File: src/rtl/cpu_types_pkg.sv
`default_nettype none
`timescale 1ns/1ps
// ============================================================================
// Module      : cpu_types_pkg
// Description : Shared CPU datapath types: machine word, ALU opcodes, ALU
//               flag bundle and the captured ALU result record.
// Revision    : 1.0 - initial release
// ============================================================================
package cpu_types_pkg;

  localparam int WORD_W  = 32;
  localparam int ALUOP_W = 4;

  typedef logic [WORD_W-1:0] word_t;

  typedef enum logic [ALUOP_W-1:0] {
    ALU_SLL  = 4'd0,
    ALU_SRL  = 4'd1,
    ALU_ADD  = 4'd2,
    ALU_SUB  = 4'd3,
    ALU_AND  = 4'd4,
    ALU_OR   = 4'd5,
    ALU_XOR  = 4'd6,
    ALU_NOR  = 4'd7,
    ALU_SLT  = 4'd8,
    ALU_SLTU = 4'd9
  } aluop_t;

  // Bit order is {overflow, negative, zero} when viewed as a 3-bit vector.
  typedef struct packed {
    logic overflow;
    logic negative;
    logic zero;
  } alu_flags_t;

  typedef struct packed {
    word_t      out;
    alu_flags_t flags;
  } alu_res_t;

endpackage : cpu_types_pkg
`default_nettype wire

File: src/rtl/alu_if.sv
`default_nettype none
`timescale 1ns/1ps
// ============================================================================
// Module      : alu_if
// Description : Connection bundle between a command driver and the
//               combinational ALU. The tb modport drives operands and samples
//               the result; the alu modport is the ALU side.
// Revision    : 1.0 - initial release
// ============================================================================
interface alu_if;
  import cpu_types_pkg::*;

  aluop_t op;
  word_t  a;
  word_t  b;
  word_t  out;
  logic   zero_flag;
  logic   negative_flag;
  logic   overflow_flag;

  modport alu (
    input  op, a, b,
    output out, zero_flag, negative_flag, overflow_flag
  );

  modport tb (
    output op, a, b,
    input  out, zero_flag, negative_flag, overflow_flag
  );

endinterface : alu_if
`default_nettype wire

File: src/rtl/res_buf2.sv
`default_nettype none
`timescale 1ns/1ps
// ============================================================================
// Module      : res_buf2
// Description : Two-entry shift buffer with an EMPTY/ONE/FULL occupancy FSM.
//               Entry 0 is always the head; a pop from FULL shifts entry 1
//               down. full/empty are registered so consumers of them see no
//               combinational path from push/pop.
// Revision    : 1.0 - initial release
// ============================================================================
module res_buf2
  import cpu_types_pkg::*;
#(
  parameter type T = alu_res_t
) (
  input  logic CLK,
  input  logic nRST,
  input  logic push,
  input  T     push_data,
  input  logic pop,
  output T     head_data,
  output logic full,
  output logic empty
);

  typedef enum logic [1:0] {
    ST_EMPTY = 2'd0,
    ST_ONE   = 2'd1,
    ST_FULL  = 2'd2
  } occ_t;

  occ_t state_q;
  T     ent0_q;
  T     ent1_q;
  logic full_q;
  logic empty_q;

  // Occupancy FSM with storage and registered status flags.
  always_ff @(posedge CLK or negedge nRST) begin
    if (!nRST) begin
      state_q <= ST_EMPTY;
      ent0_q  <= '0;
      ent1_q  <= '0;
      full_q  <= 1'b0;
      empty_q <= 1'b1;
    end else begin
      case (state_q)
        ST_EMPTY: begin
          if (push) begin
            ent0_q  <= push_data;
            state_q <= ST_ONE;
            empty_q <= 1'b0;
          end
        end
        ST_ONE: begin
          if (push && pop) begin
            // Head leaves and the new entry takes its place.
            ent0_q <= push_data;
          end else if (push) begin
            ent1_q  <= push_data;
            state_q <= ST_FULL;
            full_q  <= 1'b1;
          end else if (pop) begin
            // Head word is kept so the output holds its last value.
            state_q <= ST_EMPTY;
            empty_q <= 1'b1;
          end
        end
        ST_FULL: begin
          if (pop) begin
            ent0_q  <= ent1_q;
            state_q <= ST_ONE;
            full_q  <= 1'b0;
          end
        end
        default: begin
          state_q <= ST_EMPTY;
          full_q  <= 1'b0;
          empty_q <= 1'b1;
        end
      endcase
    end
  end

  assign head_data = ent0_q;
  assign full      = full_q;
  assign empty     = empty_q;

endmodule : res_buf2
`default_nettype wire

File: src/rtl/alu_cmd_seq.sv
`default_nettype none
`timescale 1ns/1ps
// ============================================================================
// Module      : alu_cmd_seq
// Description : Command-side ALU sequencer. Drives op/a/b into a
//               combinational ALU from a valid/ready command port, captures
//               the result and flags into a 2-entry buffer, and keeps an
//               accumulator, a sticky overflow bit and an issued-op counter.
// Revision    : 1.0 - initial release
// ============================================================================
module alu_cmd_seq
  import cpu_types_pkg::*;
#(
  parameter int CNT_W = 16
) (
  input  logic             CLK,
  input  logic             nRST,
  alu_if.tb                aluif,
  input  logic             cmd_valid,
  output logic             cmd_ready,
  input  aluop_t           cmd_op,
  input  word_t            cmd_a,
  input  word_t            cmd_b,
  input  logic             cmd_acc,
  output logic             res_valid,
  input  logic             res_ready,
  output word_t            res_out,
  output logic [2:0]       res_flags,
  output logic             ovf_sticky,
  input  logic             ovf_clr,
  output logic [CNT_W-1:0] op_count
);

  localparam logic [CNT_W-1:0] CNT_ONE = {{(CNT_W-1){1'b0}}, 1'b1};

  word_t            acc_q;
  word_t            acc_d;
  logic [CNT_W-1:0] cnt_q;
  logic [CNT_W-1:0] cnt_d;
  logic             ovf_q;
  logic             ovf_d;

  logic             accept;
  logic             pop;
  logic             buf_full;
  logic             buf_empty;
  alu_res_t         push_res;
  alu_res_t         head_res;

  // ALU operands follow the command port; idle bus is all zeros.
  always_comb begin
    aluif.op = aluop_t'(4'd0);
    aluif.a  = '0;
    aluif.b  = '0;
    if (cmd_valid) begin
      aluif.op = cmd_op;
      aluif.a  = cmd_acc ? acc_q : cmd_a;
      aluif.b  = cmd_b;
    end
  end

  // Handshakes and the result record captured on accept.
  always_comb begin
    accept                  = cmd_valid && !buf_full;
    pop                     = !buf_empty && res_ready;
    push_res.out            = aluif.out;
    push_res.flags.overflow = aluif.overflow_flag;
    push_res.flags.negative = aluif.negative_flag;
    push_res.flags.zero     = aluif.zero_flag;
  end

  // Next state for accumulator, counter and sticky overflow; set beats clear.
  always_comb begin
    acc_d = acc_q;
    cnt_d = cnt_q;
    ovf_d = ovf_q;
    if (accept) begin
      acc_d = aluif.out;
      cnt_d = cnt_q + CNT_ONE;
    end
    if (ovf_clr) begin
      ovf_d = 1'b0;
    end
    if (accept && aluif.overflow_flag) begin
      ovf_d = 1'b1;
    end
  end

  // Status registers.
  always_ff @(posedge CLK or negedge nRST) begin
    if (!nRST) begin
      acc_q <= '0;
      cnt_q <= '0;
      ovf_q <= 1'b0;
    end else begin
      acc_q <= acc_d;
      cnt_q <= cnt_d;
      ovf_q <= ovf_d;
    end
  end

  res_buf2 #(
    .T (alu_res_t)
  ) u_res_buf2 (
    .CLK       (CLK),
    .nRST      (nRST),
    .push      (accept),
    .push_data (push_res),
    .pop       (pop),
    .head_data (head_res),
    .full      (buf_full),
    .empty     (buf_empty)
  );

  assign cmd_ready  = !buf_full;
  assign res_valid  = !buf_empty;
  assign res_out    = head_res.out;
  assign res_flags  = head_res.flags;
  assign ovf_sticky = ovf_q;
  assign op_count   = cnt_q;

endmodule : alu_cmd_seq
`default_nettype wire
File: src/flat_wrapper.sv
// flat-port wrapper written by rule: the top's interface ports become plain ports
module alu_cmd_seq_flat import cpu_types_pkg::*;
#(
  parameter int CNT_W = 16
)
  (CLK, nRST, cmd_valid, cmd_ready, cmd_op, cmd_a, cmd_b, cmd_acc, res_valid, res_ready, res_out, res_flags, ovf_sticky, ovf_clr, op_count, aluif_op, aluif_a, aluif_b, aluif_out, aluif_zero_flag, aluif_negative_flag, aluif_overflow_flag);
  alu_if aluif_i ();
  input  logic CLK;
  input  logic nRST;
  input  logic cmd_valid;
  output logic cmd_ready;
  input  aluop_t cmd_op;
  input  word_t cmd_a;
  input  word_t cmd_b;
  input  logic cmd_acc;
  output logic res_valid;
  input  logic res_ready;
  output word_t res_out;
  output logic [2:0] res_flags;
  output logic ovf_sticky;
  input  logic ovf_clr;
  output logic [CNT_W-1:0] op_count;
  output wire logic [$bits(aluif_i.op)-1:0] aluif_op;
  output wire logic [$bits(aluif_i.a)-1:0] aluif_a;
  output wire logic [$bits(aluif_i.b)-1:0] aluif_b;
  input wire logic [$bits(aluif_i.out)-1:0] aluif_out;
  input wire logic [$bits(aluif_i.zero_flag)-1:0] aluif_zero_flag;
  input wire logic [$bits(aluif_i.negative_flag)-1:0] aluif_negative_flag;
  input wire logic [$bits(aluif_i.overflow_flag)-1:0] aluif_overflow_flag;
  assign aluif_op = aluif_i.op;
  assign aluif_a = aluif_i.a;
  assign aluif_b = aluif_i.b;
  assign aluif_i.out = aluif_out;
  assign aluif_i.zero_flag = aluif_zero_flag;
  assign aluif_i.negative_flag = aluif_negative_flag;
  assign aluif_i.overflow_flag = aluif_overflow_flag;
  alu_cmd_seq #(.CNT_W(CNT_W)) u_core (.CLK(CLK), .nRST(nRST), .aluif(aluif_i), .cmd_valid(cmd_valid), .cmd_ready(cmd_ready), .cmd_op(cmd_op), .cmd_a(cmd_a), .cmd_b(cmd_b), .cmd_acc(cmd_acc), .res_valid(res_valid), .res_ready(res_ready), .res_out(res_out), .res_flags(res_flags), .ovf_sticky(ovf_sticky), .ovf_clr(ovf_clr), .op_count(op_count));
endmodule
File: config.mk
export PLATFORM = asap7
export DESIGN_NAME = alu_cmd_seq_flat
export DESIGN_NICKNAME = d
export VERILOG_FILES = /design/src/rtl/cpu_types_pkg.sv /design/src/rtl/alu_if.sv /design/src/rtl/res_buf2.sv /design/src/rtl/alu_cmd_seq.sv /design/src/flat_wrapper.sv
export SDC_FILE = /design/constraint.sdc
export NUM_CORES = 1
export LEC_CHECK = 0
export ABC_CLOCK_PERIOD_IN_PS = 540
export BUFFER_PORTS_ARGS = -buffer_cell BUFx2_ASAP7_75t_R
export CORE_MARGIN = 1.5
export CORE_UTILIZATION = 55
export CORNER = BC
export CTS_BUF_LIST = BUFx4_ASAP7_75t_R BUFx8_ASAP7_75t_R
export DETAILED_ROUTE_END_ITERATION = 6
export PLACE_DENSITY = 0.84
export SYNTH_ARGS = -nofsm -noshare
export SYNTH_HDL_FRONTEND = slang
export SYNTH_SLANG_ARGS = --single-unit
File: constraint.sdc
# times in ps, capacitances in fF
create_clock -name CLK -period 540 [get_ports CLK]
set_input_delay 108 -clock CLK [delete_from_list [all_inputs] [get_ports CLK]]
set_output_delay 108 -clock CLK [all_outputs]
set_load 3 [all_outputs]
* After elaboration in Yosys (flattened, before gate mapping)
Index checks and enable logic that the tools add are counted.
** Word-level totals
- Flip-flop bits (word level) :: 123
- Bits of input ports :: 109
- Word-level logic and storage cells :: 67
** Operators by class
- $add $sub $neg :: 1
- Equal/unequal tests :: 10
- Mux-type cells :: 25
- Bitwise operators :: 3
- Reductions and logical operators :: 14
** Operator list (number)
- $mux W35 :: 3
- $pmux W35 S3 :: 1
- $mux W32 :: 3
- $add A16 B1 Y16 const B :: 1
- $reduce_and A4 Y1 :: 3
- $mux W2 :: 5
- $ne A2 B2 Y1 const B :: 5
- $mux W1 :: 9
- $pmux W1 S3 :: 2
- $pmux W2 S3 :: 1
- $reduce_and A5 Y1 :: 1
- $logic_and A1 B1 Y1 :: 4
- $mux W4 :: 1
- $ne A2 B1 Y1 const B :: 2
- $ne A3 B2 Y1 const B :: 1
- $not A1 Y1 :: 3
- $reduce_and A3 Y1 :: 1
- $reduce_bool A3 Y1 :: 1
- $eq A2 B1 Y1 const B :: 1
- $eq A2 B2 Y1 const B :: 1
- $logic_not A1 Y1 :: 2
- $logic_not A2 Y1 :: 1
- $reduce_bool A2 Y1 :: 1

* Longest topological paths before layout
Gate-level depths: netlist of run 1.
- Word-level depth :: 6
- Mapped depth :: 7
- Mapped depth without buffers :: 4

* Modules after synthesis
From an unflattened synthesis of run 1, not the netlist that was laid out.
** Unflattened totals
- Cells, all modules :: 784
- Area total of the unflattened synthesis :: 110.983 um^2
** By module, submodules not included
- res_buf2 :: instances 1, cells each 418, area an instance 66.004 um^2, seq. area each 28.052 um^2
- alu_cmd_seq :: instances 1, cells each 366, area an instance 44.979 um^2, seq. area each 18.575 um^2

* Worst setup path after synthesis of run 1
OpenSTA, ideal clock, no wires.
- Path kind :: input -> output
- Start :: input port cmd_valid
- End :: output port aluif_b[30]
- Data arrival time :: 187.3 ps
- Data required time :: 432.0 ps
- Slack :: 244.7 ps
- Cell stages on the path :: 4
- Cell sequence :: BUFx4f -> BUFx2 -> BUFx2 -> AND2x2
** Between the ends
- Cells in the longest elaborated chain, start to end :: 1
** RTL lines
- from (decl) :: line flat_wrapper.sv:10 : input logic cmd_valid;
- $mux W32 :: line alu_cmd_seq.sv:55 : if (cmd_valid) begin
- to (decl) :: line flat_wrapper.sv:25 : output wire logic [$bits(aluif_i.b)-1:0] aluif_b;
Every way passes these cells.

* Final worst setup path of run 1
- Start :: input port cmd_acc
- End :: output port aluif_a[19]
** Between the ends
- Cells in the longest elaborated chain, start to end :: 2
** RTL lines
- from (decl) :: line flat_wrapper.sv:15 : input logic cmd_acc;
- $mux W32 :: line alu_cmd_seq.sv:57 : aluif.a = cmd_acc ? acc_q : cmd_a;
- $mux W32 :: line alu_cmd_seq.sv:55
- to (decl) :: line flat_wrapper.sv:24 : output wire logic [$bits(aluif_i.a)-1:0] aluif_a;
Every way passes these cells.

==> results by group, run 1 <==
Layout
  – Nets: 1,210
  – Ant. Diodes: 0
  – Final instance area: 129 um^2
  – Area of the multi-input gates: 46.2 um^2
  – Post-layout util: 69.7%
  – Seq. cell area: 46.6 um^2
  – Non-Filler Instances: 1,214
  – P&R area growth vs syn: 24.3%
  – Share of layout cells above drive strength 1: 38.7%
  – Filler Cells Inserted: 1,038

Routing
  – M3 wire length: 1.13 mm
  – Remaining routing DRC violations: 0
  – DRT antenna net count: 0
  – Vias per cell: 6.66
  – M4 routed WL: 356 um
  – Wire length on M2: 892 um
  – Total wire length: 2.50 mm
  – Vias: 8,090
  – Max layer used: M5
  – WL/cell: 2.06 um
  – Drt first pass iters: 4
  – DR iter-0 viols: 167

Pwr
  – Pwr dens: 11,400 nW/um^2
  – Sw frac: 33.5%
  – Worst IR Drop VDD: 2880 uV
  – Power Internal: 976 uW
  – NetSw: 492 uW
  – Clock Power Share: 20.8%
  – Leakage: 68.1 nW
  – Gate power share: 35.4%
  – Seq pwr share: 43.8%

Run
  – Max Cap Viol: 0

Outcome
  – Status: completed

Yosys
  – Synth top cells by count: 125 x INVx1, 123 x DFFASRHQNx1, 106 x AND2x2
  – Largest cells by area after synthesis: DFFASRHQNx1 45%, AND2x2 8.9%, AO21x1 8.7%
  – Syn Inst Count: 781
  – Top_reg_cell synth: DFFASRHQNx1
  – Asr flop ratio synth: 100%
  – FF+latch count, synth: 123
  – Yosys cell types: 27
  – Synth warn: 1
  – Synth top area share: 44.9%
  – Post-Syn Area per Cell: 0.133 um^2
  – Post-synthesis cell area: 104 um^2
  – Top-count cell post-synth: INVx1
  – Most area-hungry cell type in the Yosys netlist: DFFASRHQNx1
  – Register area share after synthesis: 44.9%

GRT
  – Largest net degree at the start of global routing: 91
  – GRT Total Usage: 10.7%
  – Grt total ovfl: 0
  – Vias in the first global route: 7,421
  – First-pass GRT wire length: 3.92 mm

Die
  – Rows: 50
  – Die W: 16.7 um
  – Core area: 185 um^2
  – I/O Pins: 231
  – Initial core utilization: 56.1%
  – Die area: 280 um^2
  – Die H: 16.7 um

STA
  – Period utilization: 78.7%
  – Final hold viol count: 0
  – # setup viols final: 0
  – Post-route setup TNS: 0 ps
  – Minimum clock period: 425 ps
  – Fin. max-slew vios: 0
  – Worst-margin pin slew: 187 ps
  – Worst setup margin: 115 ps
  – Clock Skews: 3.56 ps
  – RSZ-0062 raised after global routing: false
  – Max frequency: 2.35 GHz
  – Slew headroom: 41.5%

Clocking
  – Clock Root Buffer: BUFx4
  – Clock tree from TritonCTS: done
  – CTS buffer count: 17
  – H-tree level count: 4
  – Clk pin slew, worst setup/hold paths: 13 ps
  – Hold buffer count at CTS: 0
  – Post-CTS Resized: 0
  – Clock Latency Late Sink: 57 ps
  – Max clock buf depth: 2
  – Post-CTS repair timing setup buffer count: 0
  – Clk sinks: 123

Placed design
  – DP Area: 125 um^2
  – Placed wire-length estimate: 1.81 mm
  – Port buffer count: 230
  – Dpl ws: 117 ps
  – GPL Wtd Cong: 0.560
  – Placed insts: 1,181

Critical path
  – Class of the most critical setup path: input port to output pin
  – Max FO, Critical Path: 33
  – Critical path cell sequence: BUFx2 > INVx1 > AO21x1 > AND2x2 > BUFx2
  – Most common cell type on the critical path: BUFx2
  – Arr. time, crit path: 317 ps
  – Worst path slowest cell: INVx1
  – Critical Path End Type: output pin
  – Crit path largest cell delay: 90 ps
  – Worst EP required: 432 ps
  – Crit start category: input port

Worst hold path
  – Hold Crit Class: flip-flop to flip-flop
==> logic make-up after synthesis <==
group	Yosys count	share of synthesized area (%)
compound gates	218	22.2
simple gates	237	20.3
buf+inv	189	10.6
other cells	1	0.0421
xor+xnor	13	2.06
flops	123	44.9
==> critical path, delay by kind of cell <==
| family | cells | cell delay, ps |
|---|---|---|
| AOI/OAI and AO/OA | 1 | 36 |
| buffers and inverters | 3 | 147 |
| and+or+nand+nor | 1 | 14 |
==> state kept, by name, indices dropped and copies added (netlist names) <==
register	cells
u_core.ovf_sticky	1
u_core.acc_q	32
u_core.u_res_buf2.ent1_q	35
u_core.u_res_buf2.full	1
u_core.u_res_buf2.state_q	2
u_core.u_res_buf2.empty	1
u_core.u_res_buf2.head_data	35
u_core.op_count	16
==> power by group through the flow <==
stage	clock network (mW)	registers, mW	logic [mW]
finish	0.306	0.643	0.519
global route	0.319	0.651	0.546
CTS	0.308	0.644	0.520
detailed placement	0	0.652	0.517
global placement	0	0.648	0.511
floorplan	0	0.639	0.380
==> layout make-up <==
cell class | count | area share [%]
inverter | 125 | 4.24
tap | 100 | 2.26
multi-input combinational | 468 | 35.8
clock buffer | 20 | 2.54
sequential | 123 | 36.1
tie | 123 | 4.17
clock inverter | 12 | 0.689
timing repair buffer | 243 | 14.2
==> worst paths after layout <==
path | from | endpoint | slack, ps | depth (start not counted)
setup / recovery | cmd_acc | aluif_a[19] | 115 | 5
hold / removal | u_core.u_res_buf2.head_data[7] | u_core.u_res_buf2.head_data[7] | 38 | 1
setup reg to reg | u_core.u_res_buf2.full | u_core.u_res_buf2.ent1_q[3] | 208 | 6
hold reg to reg | u_core.u_res_buf2.head_data[7] | u_core.u_res_buf2.head_data[7] | 38 | 1
max in group asynchronous | nRST | u_core.u_res_buf2.head_data[17] | 348 | 3
min in group asynchronous | nRST | u_core.u_res_buf2.head_data[11] | 53 | 1
==> metal layers <==
metal  up-vias  GRT usage (%)
M4         111           4.02
M7           -              0
M5           0           3.82
M6           0              0
M3         648           20.3
M2        4288           24.6
M1        3043              -
==> cell usage in the layout, fill, tap and decap left out, types with 3 or more instances in the layout <==
cell | netlist | final
BUFx2 | 43 | 229
INVx1 | 125 | 125
DFFASRHQNx1 | 123 | 123
TIEHIx1 | 1 | 123
AND2x2 | 106 | 106
AO21x1 | 103 | 103
AND3x1 | 71 | 71
OAI21x1 | 38 | 38
OA21x2 | 37 | 37
NOR2x1 | 37 | 37
OAI22x1 | 35 | 35
BUFx8 | 0 | 17
BUFx3 | 11 | 11
OR4x1 | 9 | 9
XNOR2x2 | 9 | 9
OR3x1 | 7 | 7
INVx2 | 0 | 6
XNOR2x1 | 4 | 4
OR5x1 | 3 | 3
BUFx4 | 0 | 3
INVx4 | 0 | 3
==> per-stage QoR <==
| step | hold slack, ps | power, mW |
|---|---|---|
| 2_1_floorplan | 37.0 | 1.02 |
| 4_1_cts | 38.3 | 1.47 |
| 5_1_grt | 39.3 | 1.52 |
| 3_3_place_gp | 37.9 | 1.16 |
| 6_report | 38.2 | 1.47 |
| 3_5_place_dp | 38.1 | 1.17 |
Power figures use the tool's default switching activity.
==> run 2, diff against run 1 <==
ABC_CLOCK_PERIOD_IN_PS = 368   (was 540)
CORE_UTILIZATION = 50   (was 55)
PLACE_DENSITY = 0.81   (was 0.84)
clock period = 368 ps   (was 540 ps; I/O delays follow)
==> run 2 against run 1 <==
Final area increased by 0.38%; hold slack got worse by 18 ps; combinational power increased by 46%; clock power increased by 41%; power increased by 45%; sequential share of layout area decreased by 0.14 points; sequential cell count unchanged; first-iteration DRC count decreased by 9.6%; die area increased by 8.2%; critical path depth decreased by 1; count of clock-buffer cells in the layout decreased by 2; critical endpoint is now aluif_b[6]; highest routed layer unchanged.
==> results by group, run 2 (synthesis results as in run 1) <==
Placed design
  – Port buffer count: 230 (unchanged)
  – Placed wire-length estimate: 1.88 mm (+3.8%)
  – GPL Wtd Cong: 0.551 (-1.6%)

Clocking
  – Clk pin slew, worst setup/hold paths: 12 ps (about the same)
  – H-tree level count: 4 (unchanged)
  – Post-CTS Resized: 0 (unchanged)
  – Clock Root Buffer: BUFx4
  – Clock tree from TritonCTS: done
  – Max clock buf depth: 2 (unchanged)
  – CTS buffer count: 17 (unchanged)
  – Clk sinks: 123 (unchanged)
  – Clock Latency Late Sink: 57 ps (about the same)
  – Post-CTS repair timing setup buffer count: 0 (unchanged)
  – Hold buffer count at CTS: 0 (unchanged)

GRT
  – Vias in the first global route: 7,579 (+2.1%)
  – GRT Total Usage: 10.0% (-0.70 points)
  – Grt total ovfl: 0 (unchanged)
  – First-pass GRT wire length: 3.95 mm (+0.56%)
  – Largest net degree at the start of global routing: 71 (-22%)

Critical path
  – Critical path cell sequence: BUFx2 > BUFx3 > AND2x2 > BUFx2
  – Reg2Reg Depth: 5 (-1)
  – Stages on worst setup path: 4 (-1)
  – Most common cell type on the critical path: BUFx2
  – Worst Setup SP: cmd_valid
  – Worst EP required: 294 ps (-138 ps)
  – Crit start category: input port
  – Max FO, Critical Path: 70 (+110%)
  – Largest delay share family, worst path: buffers and inverters
  – Reg-to-reg startpoint: u_core.u_res_buf2.state_q[0]
  – Crit path largest cell delay: 45 ps (-44 ps)
  – R2R setup slack: 105 ps (-103 ps)
  – Arr. time, crit path: 203 ps (-114 ps)
  – CP Buf/Inv Count: 3 (unchanged)
  – Class of the most critical setup path: input port to output pin
  – Worst path slowest cell: BUFx3
  – RR Endpoint: u_core.u_res_buf2.head_data[29]
  – Critical Path End Type: output pin
  – Setup crit end: aluif_b[6]

Die
  – Die W: 17.4 um (+4.0%)
  – Die H: 17.4 um (+4.0%)
  – Rows: 52 (+4.0%)
  – Core area: 202 um^2 (+8.9%)
  – Die area: 303 um^2 (+8.2%)
  – I/O Pins: 231 (unchanged)
  – Initial core utilization: 51.5% (-4.6 points)

STA
  – Fin. max-slew vios: 0 (unchanged)
  – Minimum clock period: 277 ps
  – Slew headroom: 61.7% (+20 points)
  – Post-route setup TNS: 0 ps (unchanged)
  – Period utilization: 75.2%
  – Clock Skews: 3.15 ps (-0.405 ps)
  – Max frequency: 3.61 GHz
  – # setup viols final: 0 (unchanged)
  – RSZ-0062 raised after global routing: false
  – Final hold viol count: 0 (unchanged)
  – Worst-margin pin slew: 122 ps (-64.6 ps)

Routing
  – Remaining routing DRC violations: 0 (unchanged)
  – Total wire length: 2.52 mm (+0.60%)
  – DR iter-0 viols: 151 (-9.6%)
  – Vias per cell: 6.62 (-0.62%)
  – DRT antenna net count: 0 (unchanged)
  – Drt first pass iters: 3 (-1)
  – WL/cell: 2.05 um (-0.39%)
  – Vias: 8,119 (+0.36%)

Pwr
  – Seq pwr share: 44.3% (+0.5 points)
  – Sw frac: 33.6% (+0.12 points)
  – Leakage: 68.6 nW (+0.74%)
  – Power Total: 2.13 mW (+45%)
  – Gate power share: 35.5% (about the same)
  – NetSw: 717 uW (+46%)
  – Clock Power Share: 20.2% (-0.6 points)
  – Power Internal: 1.41 mW (+45%)
  – Pwr dens: 16,400 nW/um^2 (+45%)
  – Worst IR Drop VDD: 4430 uV (+54%)

Layout
  – Most common cell after layout, fill and taps aside: BUFx2
  – Most frequent cells in the layout: 229 x BUFx2, 125 x INVx1, 123 x DFFASRHQNx1, 123 x TIEHIx1, 106 x AND2x2
  – P&R area growth vs syn: 24.8%
  – Share of layout cells above drive strength 1: 39.1% (+0.44 points)
  – Ant. Diodes: 0 (unchanged)
  – Nets: 1,218 (+0.66%)

Worst hold path
  – Hold Crit Class: input port to async pin

Run
  – Max Cap Viol: 0 (unchanged)

Outcome
  – Status: completed
==> run 2: cell types whose count changed in the layout (fill, tap and decap cells not counted), sizes merged <==
cell / previous run / this run
BUF: 263 / 269
INV: 137 / 139
==> run 2: metal layers <==
layer	wire length [um]	up-vias	track usage, %	share of wire [%]
M4	307	176	4.00	12
M3	1180	618	19.5	47
M2	851	4266	21.5	34
M6	0	0	0	0
M5	182	0	4.17	7.2
M1	-	3059	-	-
M7	0	-	0	0
==> run 2: final cells by class <==
class                           count  area, um^2
Fill cell                        1132        72.1
Sequential cell                   123        46.6
Multi-Input combinational cell    468        46.2
Timing Repair Buffer              251        18.9
Inverter                          125        5.47
Tie cell                          123        5.38
Tap cell                          104        3.03
Clock buffer                       18        3.00
Clock inverter                     14       0.962
==> run 2: stage by stage <==
| stage | utilization (%) | setup slack [ps] | hold WS, ps | cells | instance area [um^2] |
|---|---|---|---|---|---|
| after floorplan | - | 142 | 37.0 | 903 | 109 |
| after global routing | 64.2 | 87.4 | 19.2 | 1226 | 130 |
| after detailed placement | 62.3 | 94.4 | 38.2 | 1194 | 126 |
| after CTS | 64.2 | 94.2 | 23.7 | 1226 | 130 |
| final | 64.2 | 91.2 | 19.9 | 1226 | 130 |
| after global placement | 62.3 | 96.3 | 37.9 | 1194 | 126 |
==> run 2: worst min-delay path by stage <==
stage / start / end / slack [ps] / cells after the start
floorplan: u_core.u_res_buf2.head_data[0] / u_core.u_res_buf2.head_data[0] / 37 / 1
global placement: u_core.u_res_buf2.head_data[28] / u_core.u_res_buf2.head_data[28] / 38 / 1
detailed placement: u_core.u_res_buf2.head_data[24] / u_core.u_res_buf2.head_data[24] / 38 / 1
CTS: nRST / u_core.u_res_buf2.head_data[21] / 24 / 1
global route: nRST / u_core.u_res_buf2.head_data[22] / 19 / 1
finish: nRST / u_core.u_res_buf2.head_data[22] / 20 / 1
==> run 2: power by group through the flow <==
stage	Combinational [mW]	Sequential (mW)	Clock, mW
final	0.756	0.944	0.431
after global routing	0.797	0.957	0.451
after CTS	0.763	0.945	0.433
after detailed placement	0.759	0.956	0
after global placement	0.752	0.951	0
after floorplan	0.558	0.937	0
